[src/rtl/program_loader_pkg.sv]
// Shared constants for the program loader: FSM state encoding, the
// terminating instruction and the byte/word geometry.
package program_loader_pkg;

   localparam int NB_DATA_DEF = 32;
   localparam int NB_BYTE_DEF = 8;

   localparam logic [NB_DATA_DEF-1:0] HALT_WORD      = 32'hFFFF_FFFF;
   localparam int                     BYTES_PER_WORD = NB_DATA_DEF / NB_BYTE_DEF;

   typedef enum logic [1:0] {
      LOADER_IDLE = 2'd0,
      LOADER_LOAD = 2'd1,
      LOADER_DONE = 2'd2
   } loader_state_t;

endpackage

[src/rtl/program_loader_word_assembler.sv]
// Big-endian byte-to-word assembler. o_word/o_word_valid are combinational on
// the cycle the last byte of a word arrives so the caller can register the write.
module word_assembler
   import program_loader_pkg::*;
#(
   parameter int NB_DATA = NB_DATA_DEF,
   parameter int NB_BYTE = NB_BYTE_DEF
) (
   input  logic               i_clock,
   input  logic               i_reset,
   input  logic               i_clear,
   input  logic               i_byte_valid,
   input  logic [NB_BYTE-1:0] i_byte,
   output logic [NB_DATA-1:0] o_word,
   output logic               o_word_valid
);

   localparam int NBYTES = NB_DATA / NB_BYTE;
   localparam int NB_IDX = $clog2(NBYTES);
   localparam logic [NB_IDX-1:0] LAST_IDX = NB_IDX'(NBYTES - 1);

   // Holds the earlier bytes of the word in flight, oldest in the top bits.
   logic [NB_DATA-NB_BYTE-1:0] shift_q;
   logic [NB_IDX-1:0]          idx_q;

   always_ff @(posedge i_clock) begin
      if (i_reset || i_clear) begin
         shift_q <= '0;
         idx_q   <= '0;
      end else if (i_byte_valid) begin
         shift_q <= {shift_q[NB_DATA-2*NB_BYTE-1:0], i_byte};
         idx_q   <= idx_q + 1'b1;
      end
   end

   assign o_word       = {shift_q, i_byte};
   assign o_word_valid = i_byte_valid && (idx_q == LAST_IDX);

endmodule

[src/rtl/program_loader.sv]
// Loads instruction memory from the debug byte stream, stopping on HALT or a
// full memory, and gates CPU fetch reads off the shared read port while loading.
module program_loader
   import program_loader_pkg::*;
#(
   parameter int                  NB_DATA      = NB_DATA_DEF,
   parameter int                  NB_BYTE      = NB_BYTE_DEF,
   parameter int                  NB_ADDR      = 6,
   parameter int                  MEMORY_DEPTH = 64,
   parameter logic [NB_DATA-1:0]  HALT_WORD    = program_loader_pkg::HALT_WORD
) (
   input  logic               i_clock,
   input  logic               i_reset,
   input  logic               i_start,
   input  logic [NB_BYTE-1:0] i_rx_data,
   input  logic               i_rx_valid,
   input  logic               i_cpu_read_enable,
   input  logic [NB_ADDR-1:0] i_cpu_read_addr,
   output logic [NB_ADDR-1:0] o_mem_write_addr,
   output logic [NB_DATA-1:0] o_mem_write_data,
   output logic               o_mem_write_enable,
   output logic [NB_ADDR-1:0] o_mem_read_addr,
   output logic               o_mem_read_enable,
   output logic               o_loading,
   output logic               o_done,
   output logic               o_overflow,
   output logic [NB_ADDR:0]   o_word_count
);

   localparam logic [NB_ADDR-1:0] LAST_ADDR = NB_ADDR'(MEMORY_DEPTH - 1);
   localparam logic [NB_ADDR:0]   MAX_COUNT = (NB_ADDR+1)'(MEMORY_DEPTH);

   loader_state_t      state_q, state_d;
   logic [NB_ADDR-1:0] write_addr_q;
   logic [NB_DATA-1:0] word;
   logic               word_valid;
   logic               accept, start_load, last_addr, is_halt;

   assign accept     = (state_q == LOADER_LOAD) && i_rx_valid;
   assign start_load = i_start && (state_q != LOADER_LOAD);
   assign last_addr  = (write_addr_q == LAST_ADDR);
   assign is_halt    = (word == HALT_WORD);

   word_assembler #(
      .NB_DATA (NB_DATA),
      .NB_BYTE (NB_BYTE)
   ) u_word_assembler (
      .i_clock      (i_clock),
      .i_reset      (i_reset),
      .i_clear      (start_load),
      .i_byte_valid (accept),
      .i_byte       (i_rx_data),
      .o_word       (word),
      .o_word_valid (word_valid)
   );

   always_comb begin
      state_d = state_q;
      case (state_q)
         LOADER_IDLE, LOADER_DONE:
            if (i_start) state_d = LOADER_LOAD;
         LOADER_LOAD:
            if (word_valid && (is_halt || last_addr)) state_d = LOADER_DONE;
         default:
            state_d = LOADER_IDLE;
      endcase
   end

   always_ff @(posedge i_clock) begin
      if (i_reset) begin
         state_q            <= LOADER_IDLE;
         write_addr_q       <= '0;
         o_word_count       <= '0;
         o_overflow         <= 1'b0;
         o_mem_write_enable <= 1'b0;
         o_mem_write_addr   <= '0;
         o_mem_write_data   <= '0;
      end else begin
         state_q            <= state_d;
         o_mem_write_enable <= 1'b0;
         if (start_load) begin
            write_addr_q <= '0;
            o_word_count <= '0;
            o_overflow   <= 1'b0;
         end else if (word_valid) begin
            o_mem_write_enable <= 1'b1;
            o_mem_write_addr   <= write_addr_q;
            o_mem_write_data   <= word;
            // The load ends on the last address, so holding it avoids a wrap.
            if (!last_addr) write_addr_q <= write_addr_q + 1'b1;
            if (o_word_count != MAX_COUNT) o_word_count <= o_word_count + 1'b1;
            if (last_addr && !is_halt) o_overflow <= 1'b1;
         end
      end
   end

   assign o_loading         = (state_q == LOADER_LOAD);
   assign o_done            = (state_q == LOADER_DONE);
   assign o_mem_read_addr   = i_cpu_read_addr;
   assign o_mem_read_enable = i_cpu_read_enable && !o_loading;

endmodule

[config.mk]
export PLATFORM = ihp-sg13g2
export DESIGN_NAME = program_loader
export DESIGN_NICKNAME = d
export VERILOG_FILES = /design/src/rtl/program_loader_pkg.sv /design/src/rtl/program_loader_word_assembler.sv /design/src/rtl/program_loader.sv
export SDC_FILE = /design/constraint.sdc
export NUM_CORES = 1
export LEC_CHECK = 0
export ABC_AREA = 0
export BUFFER_PORTS_ARGS = -buffer_cell sg13g2_buf_2
export CORE_MARGIN = 25
export CORE_UTILIZATION = 45
export DETAILED_ROUTE_END_ITERATION = 16
export PLACE_DENSITY = 0.71
export SETUP_SLACK_MARGIN = 0.05
export SYNTH_ARGS = -nofsm -noshare
export SYNTH_HDL_FRONTEND = slang
export SYNTH_SLANG_ARGS = --single-unit
[constraint.sdc]
create_clock -name i_clock -period 1.2 [get_ports i_clock]
set_input_delay 0.18 -clock i_clock [delete_from_list [all_inputs] [get_ports i_clock]]
set_output_delay 0.18 -clock i_clock [all_outputs]
set_load 0.02 [all_outputs]
==> run_results.csv, run 1 <==
group,metric,value,unit
yosys,ys.warnings.count,1,
grt,grt_max_degree,17,
yosys,syn-cell-area,0.00667,sq mm
setup_path,slowest_delay,200,ps
setup_path,reg2reg_from,"u_word_assembler.idx_q[1]",
yosys,ys_seq_area_share,59.5,%
clocking,cts_hold_buffers,0,
setup_path,cp_data_required_time,1420,ps
sta,maxSlewHeadroom,89.2,%
yosys,ys_dominant_reg_cell,"sg13g2_dfrbpq_1",
power,power_per_cell_area,656,mW/mm^2
sta,count_of_final_setup_violators,0,
sta,setup_total_negative_slack,0,ps
clocking,clock_sinks,81,
yosys,netlist.area_leader.share,59.5,%
clocking,number_of_cts_inserted_buffers,17,
outcome,violations,"fanout limit",
yosys,netlist.top_cell.by_area,"sg13g2_dfrbpq_1",
die,core_region_area,0.0142,sq mm
route,drtPass1Iterations,5,
worst_hold_path,hold_depth,3,
worst_hold_path,hp-class,"in -> reg",
placed_design,detailedPlacementHpwl,10200,um
clocking,clockBufferDepth,2,
placed_design,dp_cells,553,
setup_path,crit_path_launch_type,"flip-flop",
route,drt_iter0_markers,117,
setup_path,timing.critical_path.slowest_stage_cell,"sg13g2_dfrbpq_1",
setup_path,reg2regPathDepth,5,
setup_path,critical_path_peak_fanout,4,
clocking,clock_tree_from_tritoncts,"done",
route,detail_route.wirelength.metal2,7090,um
route,wl_per_cell,21.8,um
route,metal4WireLength,140,um
die,floorplan.die_area,0.0295,sq mm
die,floorplan.initialDensity,47.1,%
route,detail-route-antenna-nets,0,
die,design.portCount,75,
sta,fmaxAchievable,0.922,GHz
grt,groute.usage.overall,6.05,%
sta,fin_clk_skew,3.57,ps
sta,report.final.slew_viol_count,0,
clocking,path_clk_slew,30,ps
sta,grt_setup_unrepaired,"false",
finish,stdcell_area,0.00851,sq mm
worst_hold_path,hold-path-endpoint,"o_mem_write_data[6]",
die,die_h,172,um
setup_path,startpoint,"u_word_assembler.idx_q[1]",
sta,layout_worst_path_cycle_share,90.4,%
grt,vias_in_the_first_global_route,3148,
setup_path,endpoint_kind,"flip-flop",
route,vias,3058,
grt,grt_antenna_before_repair,0,
sta,timing_hold_violations_final,0,
clocking,cts_htree_levels,4,
power,static-leakage-power,0.387,uW
route,drc_errors,0,
sta,finalWorstPathRequiredPeriod,1080,ps
sta,number_of_max_fanout_violations_in_the_final_report,1,
yosys,synthesis.instances,391,
grt,grt_pass1_wl,19900,um
finish,area.growth.synth_to_final,27.6,%
finish,design.final.nets,596,
sta,timing_worst_slew_pin_value,270,ps
power,max-vdd-ir-drop,0.00679,V
outcome,outcome,"complete, but fails checks",
placed_design,post_dp_cell_area,0.00795,sq mm
die,core.rowCount,31,
finish,post_route_cells_drive_above_1_share,17.6,%
setup_path,reg2reg_to,"write_addr_q[1]",
setup_path,path_class,"reg -> reg",
placed_design,routabilityCongestion,0.521,
clocking,clkLatencyLatePin,330,ps
setup_path,worst-endpoint-arrival,1300,ps
route,vias_per_cell,5.18,
worst_hold_path,hp-start,"i_rx_data[6]",
clocking,root_buffer,"sg13g2_buf_4",
die,n_tap_cell,0,
flow_run,max-cap-violations,0,
die,die_x,172,um
finish,final_antenna_diode_count,0,
route,wl_metal3,5610,um
grt,grt.overflow.total,0,
placed_design,port-buffer-count,62,
yosys,ys_types,29,
yosys,synth_top_cells_by_area,"sg13g2_dfrbpq_1, sg13g2_nand2_1, sg13g2_a21oi_1",
finish,post_layout_nonfiller_instances,590,
route,wirelength,12900,um
setup_path,regToRegSetupSlack,120,ps
setup_path,cp_cell_sequence,"nand3_1, nor2_2, buf_1, and3_1, mux2_1",
route,highest-signal-layer,"Metal5",
yosys,ys_ff_latch,81,
yosys,syn-mean-instance-area,17.1,sq um
## sequential cells by signal (all words and copies together) (netlist names)
name                      cells
state_q                       2
o_overflow                    1
write_addr_q                  6
u_word_assembler.shift_q     24
u_word_assembler.idx_q        2
o_word_count                  7
o_mem_write_data             32
o_mem_write_enable            1
o_mem_write_addr              6
## layer usage
layer	vias to the layer above	GRT usage, %
Metal5	-	0
Metal2	1349	15.1
Metal4	2	0.0310
Metal1	1661	-
Metal3	46	9.64
## worst max path at each step
stage / to / cells past startpoint / slack [ps]
3_3_place_gp: o_word_count[6] / 5 / 80
4_1_cts: u_word_assembler.shift_q[9] / 6 / 70
5_1_grt: write_addr_q[4] / 5 / 40
6_report: write_addr_q[1] / 5 / 120
2_1_floorplan: write_addr_q[1] / 4 / 190
3_5_place_dp: o_mem_write_addr[1] / 7 / 70
## kinds of logic after synthesis
| kind of cell | synth area share, % |
|---|---|
| AND/OR/NAND/NOR | 22.9 |
| XOR/XNOR | 1.52 |
| AO/OA/AOI/OAI | 10.4 |
| buffers and inverters | 5.03 |
| multiplexers | 0.544 |
| other | 0.109 |
| flip-flops | 59.5 |
## where the power goes
part           internal (uW)  total, uW  switching (uW)
combinational           47.2        159             112
sequential              3660       3670            6.76
clock                   1040       1760             716
## cell type report
class / instances / area (sq um)
Tie cell: 81 / 588
Multi-Input combinational cell: 274 / 2390
Inverter: 4 / 21.8
Clock buffer: 17 / 392
Sequential cell: 81 / 3970
Fill cell: 779 / 5660
Clock inverter: 15 / 81.6
Timing Repair Buffer: 118 / 1070
## synthesized netlist by cell type (2+ instances only)
library cell,number
sg13g2_a21oi_1,67
sg13g2_a221oi_1,2
sg13g2_dfrbpq_1,81
sg13g2_nand2b_1,2
sg13g2_nor3_1,7
sg13g2_a21o_1,3
sg13g2_nand3_1,3
sg13g2_buf_2,5
sg13g2_buf_1,20
sg13g2_buf_4,2
sg13g2_nor4_1,5
sg13g2_buf_8,4
sg13g2_mux2_1,2
sg13g2_nand2_1,130
sg13g2_nand4_1,11
sg13g2_and3_1,2
sg13g2_nor2b_1,2
sg13g2_o21ai_1,2
sg13g2_inv_1,4
sg13g2_xnor2_1,7
sg13g2_nor2_1,14
sg13g2_and2_1,7
sg13g2_nand3b_1,3
## critical path, delay by kind of cell, from the launching register on
| family | cells | cell delay [ps] |
|---|---|---|
| buffers and inverters | 1 | 100 |
| flip-flops | 1 | 200 |
| multiplexers | 1 | 170 |
| AND/OR/NAND/NOR | 3 | 500 |
## metrics by stage
stage               util [%]  power, uW  setup slack [ps]  hold WS, ps
CTS                     59.4       5620              72.0         26.8
finish                  60.1       5590               115         40.5
floorplan                  -       3810               185          283
detailed placement      56.1       3860              73.7          292
global placement        56.1       3860              78.2          285
global route            60.1       5760              40.0         17.8
## cell usage in the layout (no fill, tap or decap), types with 6 or more instances in the layout
| cell | Yosys | final |
|---|---|---|
| sg13g2_a21oi_1 | 67 | 67 |
| sg13g2_and2_1 | 7 | 6 |
| sg13g2_buf_1 | 20 | 39 |
| sg13g2_buf_2 | 5 | 69 |
| sg13g2_buf_4 | 2 | 9 |
| sg13g2_buf_8 | 4 | 18 |
| sg13g2_dfrbpq_1 | 81 | 80 |
| sg13g2_inv_1 | 4 | 19 |
| sg13g2_nand2_1 | 130 | 130 |
| sg13g2_nand4_1 | 11 | 11 |
| sg13g2_nor2_1 | 14 | 14 |
| sg13g2_nor3_1 | 7 | 7 |
| sg13g2_tiehi | 1 | 81 |
| sg13g2_xnor2_1 | 7 | 7 |
## what timing repair did
action                                  CTS  global route
gates resized for setup                   0            10
setup buffers                             0             5
endpoints found under the setup margin    0            37
endpoints found under the hold margin     0             0
No activity file was read; power rests on OpenSTA's default activity.
==> run 2: changes to the inputs <==
Settings changed: ABC_AREA 0 to 1, CAP_MARGIN set to 30.
==> run 2 against run 1 <==
  * The run still ends with fanout limit unresolved
  * Maximum frequency is 1.3% higher
  * Largest power group unchanged
  * Routed wire length is 0.97% lower
  * First-iteration DRC count is 12% higher
  * Critical path depth is 3 higher
  * Synthesized cell count is 5.9% higher
  * Sequential cell count stayed put
==> run_results.csv, run 2 <==
group,metric,value,unit
setup_path,critical_path_peak_fanout,8,
sta,timing_hold_violations_final,0,
power,static-leakage-power,0.390,uW
clocking,clock_sinks,81,
finish,largest_reg_flops,32,
yosys,netlist.top_cell.by_area,"sg13g2_dfrbpq_1",
finish,final_antenna_diode_count,0,
power,max-vdd-ir-drop,0.00924,V
grt,grt.overflow.total,0,
route,wl_metal3,5420,um
die,n_tap_cell,0,
grt,groute.usage.overall,6.13,%
placed_design,port-buffer-count,62,
outcome,violations,"fanout limit",
die,core.rowCount,31,
route,drt_iter0_markers,131,
finish,post_layout_nonfiller_instances,612,
sta,number_of_max_fanout_violations_in_the_final_report,1,
sta,maxSlewHeadroom,91.1,%
sta,fin_ws,129,ps
placed_design,routabilityCongestion,0.524,
sta,setup_total_negative_slack,0,ps
finish,most-common-layout-cells,"sg13g2_dfrbpq_1, sg13g2_tiehi, sg13g2_a21oi_1",
yosys,syn-cell-area,0.00666,sq mm
yosys,synthesis.instances,414,
grt,vias_in_the_first_global_route,3233,
sta,layout_worst_path_cycle_share,89.3,%
die,design.portCount,75,
route,drtPass1Iterations,4,
yosys,synth_compound_gate_area_share,19.2,%
grt,grt_max_degree,17,
finish,design.final.nets,618,
sta,grt_setup_unrepaired,"true",
yosys,ys_seq_area_share,59.6,%
yosys,xor_xnor_share_of_the_synthesized_area,1.09,%
worst_hold_path,hp-class,"in -> reg",
sta,report.final.slew_viol_count,0,
placed_design,placement.setup.worst_slack,4.21,ps
flow_run,max-cap-violations,0,
setup_path,cp_data_required_time,1420,ps
placed_design,detailedPlacementHpwl,10000,um
route,detail-route-antenna-nets,0,
yosys,yosys-mux-area-fraction,0,%
yosys,synth_most_common_cell,"sg13g2_dfrbpq_1",
route,detail_route.wirelength.metal2,7170,um
sta,count_of_final_setup_violators,0,
route,vias_per_cell,5.08,
yosys,syn-mean-instance-area,16.1,sq um
yosys,ys.warnings.count,1,
setup_path,crit_path_launch_type,"flip-flop",
yosys,synth_simple_gate_area_share,13.1,%
clocking,clkLatencyLatePin,340,ps
placed_design,dp_cells,575,
route,metal4WireLength,160,um
sta,fin_clk_skew,4.60,ps
route,highest-signal-layer,"Metal4",
finish,area.growth.synth_to_final,29.4,%
yosys,netlist.area_leader.share,59.6,%
route,vias,3107,
die,die_x,172,um
route,wirelength,12700,um
setup_path,endpoint_kind,"flip-flop",
finish,post_route_cells_drive_above_1_share,17.6,%
clocking,clock_tree_from_tritoncts,"done",
yosys,top_cells_by_count_synth,"sg13g2_dfrbpq_1, sg13g2_a21oi_1, sg13g2_o21ai_1",
sta,fmaxAchievable,0.934,GHz
outcome,outcome,"complete, but fails checks",
die,floorplan.initialDensity,47.0,%
finish,max_flop_register,"o_mem_write_data",
setup_path,path_class,"reg -> reg",
yosys,main_combinational_cell_family_by_area_after_synthesis,"compound AO/OA/AOI/OAI gates",
die,die_h,172,um
route,drc_errors,0,
setup_path,worst-endpoint-arrival,1290,ps
yosys,ys_types,22,
grt,grt_pass1_wl,20200,um
yosys,ys_dominant_reg_cell,"sg13g2_dfrbpq_1",
yosys,ys_ff_latch,81,
route,wl_per_cell,20.8,um
yosys,synth_top_cells_by_area,"sg13g2_dfrbpq_1, sg13g2_a21oi_1, sg13g2_o21ai_1",
sta,timing_worst_slew_pin_value,222,ps
clocking,number_of_cts_inserted_buffers,17,
sta,finalWorstPathRequiredPeriod,1070,ps
clocking,root_buffer,"sg13g2_buf_4",
clocking,cts_htree_levels,4,
finish,nFillCells,766,
clocking,clockBufferDepth,2,
clocking,path_clk_slew,40,ps
die,floorplan.die_area,0.0295,sq mm
finish,reg_top3,"o_mem_write_data: 32 flops, u_word_assembler.shift_q: 24 flops, o_word_count: 7 flops",
grt,grt_antenna_before_repair,0,
power,power_per_cell_area,661,mW/mm^2
die,core_region_area,0.0142,sq mm
run 2: cell count changes after synthesis, moves of 4 or more:
cell,delta
sg13g2_a21oi_1,+7
sg13g2_and2_1,-7
sg13g2_buf_1,+4
sg13g2_buf_8,-4
sg13g2_inv_1,+44
sg13g2_nand2_1,-76
sg13g2_nand4_1,-9
sg13g2_nor2_1,+21
sg13g2_nor4_1,-5
sg13g2_o21ai_1,+62
sg13g2_xnor2_1,-4
run 2: where the power goes:
part           internal (uW)  total [uW]  switching (uW)
sequential              3690        3710            15.3
clock                   1040        1780             740
combinational           63.6         200             137
total                   4800        5690             892
run 2: timing repair:
action,in CTS,in global routing
pin swaps,0,2
resized for setup,2,23
setup endpoints to repair,6,51
cloned,0,0
setup buffers,0,3
hold buffers,1,1
endpoints found under the hold margin,2,1
run 2: area by class of cell:
type | count | area (sq um) | area share [%]
multi-input cells | 257 | 2240 | 26.0
tie cells | 81 | 588 | 6.82
flip-flops and latches | 81 | 3970 | 46.1
inverters | 49 | 274 | 3.18
clock inverters | 15 | 81.6 | 0.948
repair buffers | 112 | 1070 | 12.5
clock buffers | 17 | 392 | 4.55
run 2: kinds of logic after synthesis:
group,Yosys count
other cells,1
compound gates,140
xor+xnor,5
buf+inv,75
simple gates,112
flops,81
run 2: worst paths after layout:
kind,from,slack [ps],to,cells after the start
setup / recovery,state_q[0],130,u_word_assembler.shift_q[9],8
hold / removal,i_rx_data[6],30,o_mem_write_data[6],3
setup reg to reg,state_q[0],130,u_word_assembler.shift_q[9],8
hold reg to reg,u_word_assembler.idx_q[1],290,u_word_assembler.idx_q[1],2
run 2: critical path: stages, from the launching register on:
cell             delay [ps]
sg13g2_dfrbpq_1         190
sg13g2_inv_1             50
sg13g2_nor2_2            70
sg13g2_nand2_2           60
sg13g2_buf_1            110
sg13g2_buf_1            130
sg13g2_buf_1            160
sg13g2_o21ai_1          140
sg13g2_a21oi_1           50
run 2: stage by stage:
step                cell area (sq um)  util (%)  total power (uW)  hold WS, ps
finish                           8620      60.8              5690         27.7
floorplan                        7240         -              3870          233
global route                     8620      60.8              5870         8.66
global placement                 7970      56.2              3930          279
CTS                              8470      59.8              5730         10.6
detailed placement               7980      56.3              3930          282
run 2: metal layers:
metal	vias to the layer above	GRT usage [%]
Metal5	-	0
Metal4	0	0.0310
Metal3	48	9.38
Metal2	1339	15.8
Metal1	1720	-
==> run 3: changes to the inputs <==
Settings changed: ABC_AREA 1 to unset, PLACE_DENSITY 0.71 to 0.64.
==> run 3 against run 2 <==
  * The flow still finishes with violations (fanout limit)
  * Setup slack worse by 37 ps
  * Final cell count down 4.6%
  * Highest routed layer unchanged
  * Register-to-register slack better by 20 ps
  * Global-route usage down 0.12 points
  * Sequential cell count unchanged
  * Via count down 3.0%
  * Routed wire length down 1.5%
  * Critical endpoint is now o_mem_read_enable
  * Clock power about the same
  * Clock-buffer cell count unchanged
  * Hold slack worse by 3.7 ps
  * Critical path type is now reg -> out
==> run_results.csv, run 3 (same netlist as run 1, synthesis figures left out) <==
group,metric,value,unit
outcome,outcome,"complete, but fails checks",
outcome,violations,"fanout limit",
clocking,clock_tree_from_tritoncts,"done",
die,die_x,172,um
sta,finalWorstPathRequiredPeriod,1110,ps
route,detail_route.wirelength.metal2,6860,um
die,core_region_area,0.0142,sq mm
sta,setup_total_negative_slack,0,ps
grt,groute.usage.overall,6.02,%
route,drc_errors,0,
route,wirelength,12500,um
finish,nFillCells,795,
finish,final_antenna_diode_count,0,
clocking,root_buffer,"sg13g2_buf_4",
setup_path,endpoint_kind,"output pin",
power,share_comb_of_total_power,3.0,%
finish,design.final.nets,590,
clocking,clock_sinks,81,
power,max-vdd-ir-drop,0.00739,V
route,detail-route-antenna-nets,0,
power,cellInternalPower,4760,uW
sta,layout_worst_path_cycle_share,92.4,%
route,drtPass1Iterations,4,
setup_path,crit_path_launch_type,"flip-flop",
grt,grt_max_degree,17,
sta,maxSlewHeadroom,87.8,%
placed_design,port-buffer-count,62,
worst_hold_path,hold_depth,3,
die,core.rowCount,31,
route,metal4WireLength,87,um
die,n_tap_cell,0,
clocking,number_of_cts_inserted_buffers,17,
power,power_per_cell_area,662,mW/mm^2
finish,final_core_util,60.0,%
route,drt_iter0_markers,160,
finish,stdcell_area,0.00850,sq mm
sta,count_of_final_setup_violators,0,
placed_design,post_dp_cell_area,0.00789,sq mm
die,floorplan.initialDensity,47.1,%
setup_path,reg2reg_to,"o_mem_write_data[11]",
sta,fmaxAchievable,0.902,GHz
setup_path,regToRegSetupSlack,150,ps
finish,area.growth.synth_to_final,27.4,%
route,vias,3013,
die,floorplan.die_area,0.0295,sq mm
clocking,clockBufferDepth,2,
die,design.portCount,75,
setup_path,critical_path_peak_fanout,7,
finish,largest_reg_flops,32,
setup_path,reg2regPathDepth,7,
flow_run,max-cap-violations,0,
placed_design,detailedPlacementHpwl,9980,um
grt,vias_in_the_first_global_route,3157,
finish,reg_top3,"o_mem_write_data: 32 flops, u_word_assembler.shift_q: 24 flops, o_word_count: 7 flops",
setup_path,worst-endpoint-arrival,930,ps
clocking,clkLatencyLatePin,340,ps
finish,most-common-layout-cells,"sg13g2_nand2_1, sg13g2_tiehi, sg13g2_dfrbpq_1",
clocking,path_clk_slew,40,ps
die,die_h,172,um
clocking,cts_htree_levels,4,
worst_hold_path,hp-class,"in -> reg",
grt,grt.overflow.total,0,
grt,grt_pass1_wl,19900,um
sta,timing_hold_violations_final,0,
setup_path,path_class,"reg -> out",
clocking,cts_hold_buffers,0,
finish,max_flop_register,"o_mem_write_data",
grt,grt_antenna_before_repair,0,
route,vias_per_cell,5.16,
setup_path,reg2reg_from,"state_q[1]",
route,wl_metal3,5600,um
sta,fin_clk_skew,3.99,ps
sta,timing_worst_slew_pin_value,306,ps
finish,multi_input_comb_area,0.00239,sq mm
setup_path,cp_data_required_time,1020,ps
finish,layout.area.seq,0.00397,sq mm
sta,number_of_max_fanout_violations_in_the_final_report,1,
power,power.switching_fraction,15.3,%
sta,grt_setup_unrepaired,"true",
worst_hold_path,hp-start,"i_rx_data[5]",
sta,report.final.slew_viol_count,0,
finish,mostFrequentLayoutCell,"sg13g2_nand2_1",
placed_design,routabilityCongestion,0.520,
power,clock_power_share,31.8,%
power,switching_power,861,uW
route,wl_per_cell,21.5,um
worst_hold_path,hold-path-endpoint,"u_word_assembler.shift_q[5]",
finish,post_route_cells_drive_above_1_share,18.2,%
power,pwr-share-seq,65.2,%
power,static-leakage-power,0.387,uW
==> run 3: changes by cell type in the layout (fill, tap and decap cells not counted), moves of 4 or more <==
cell | before | now
sg13g2_a21oi_1 | 74 | 67
sg13g2_and2_1 | 0 | 6
sg13g2_inv_1 | 62 | 18
sg13g2_nand2_1 | 53 | 130
sg13g2_nand4_1 | 2 | 11
sg13g2_nor2_1 | 34 | 14
sg13g2_o21ai_1 | 64 | 2
sg13g2_xnor2_1 | 3 | 7
==> run 3: critical path, stage by stage, from the launching register on <==
cell             delay (ps)
sg13g2_dfrbpq_2         190
sg13g2_nand2b_2         130
sg13g2_buf_8            100
sg13g2_and2_1            80
sg13g2_buf_8             80
==> run 3: timing repair <==
action,4_1_cts,5_1_grt
cloned,0,0
gates resized for setup,0,15
setup buffers,2,2
pin swaps,0,3
endpoints found under the setup margin,1,30
==> run 3: per-layer routing <==
metal | part of all wire (%) | vias up | global-route usage, %
Metal5 | 0 | - | 0
Metal4 | 0.69 | 0 | 0.0310
Metal3 | 45 | 29 | 9.66
Metal2 | 55 | 1331 | 14.9
Metal1 | - | 1653 | -
==> run 3: how the worst max path moves through the flow <==
| stage | start | end | slack [ps] | cells past startpoint |
|---|---|---|---|---|
| floorplan | u_word_assembler.idx_q[1] | write_addr_q[1] | 190 | 4 |
| global placement | i_rx_data[3] | state_q[1] | 90 | 6 |
| detailed placement | i_rx_valid | o_mem_write_data[27] | 40 | 7 |
| CTS | state_q[1] | o_mem_read_enable | 70 | 4 |
| global route | state_q[1] | o_mem_read_enable | 40 | 4 |
| finish | state_q[1] | o_mem_read_enable | 90 | 4 |
==> run 3: area by class of cell <==
cell class	count	share of cell area [%]
multi-input cells	274	28.2
clock buffers	17	4.61
flip-flops and latches	81	46.7
inverters	4	0.277
clock inverters	15	0.961
repair buffers	112	12.4
tie cells	81	6.92
==> run 3: power by group through the flow <==
stage	registers, uW	clock network (uW)	logic, uW
2_1_floorplan	3710	0	99.7
3_3_place_gp	3710	0	144
3_5_place_dp	3710	0	144
4_1_cts	3670	1820	148
5_1_grt	3670	1930	189
6_report	3670	1790	168
==> run 3: per-stage QoR <==
step | std cells | hold slack [ps] | total power (uW) | setup slack (ps)
global route | 584 | 13.6 | 5790 | 35.3
global placement | 548 | 287 | 3850 | 90.4
CTS | 582 | 14.5 | 5640 | 67.7
floorplan | 471 | 283 | 3810 | 185
finish | 584 | 24.0 | 5620 | 91.4
detailed placement | 548 | 291 | 3850 | 43.0
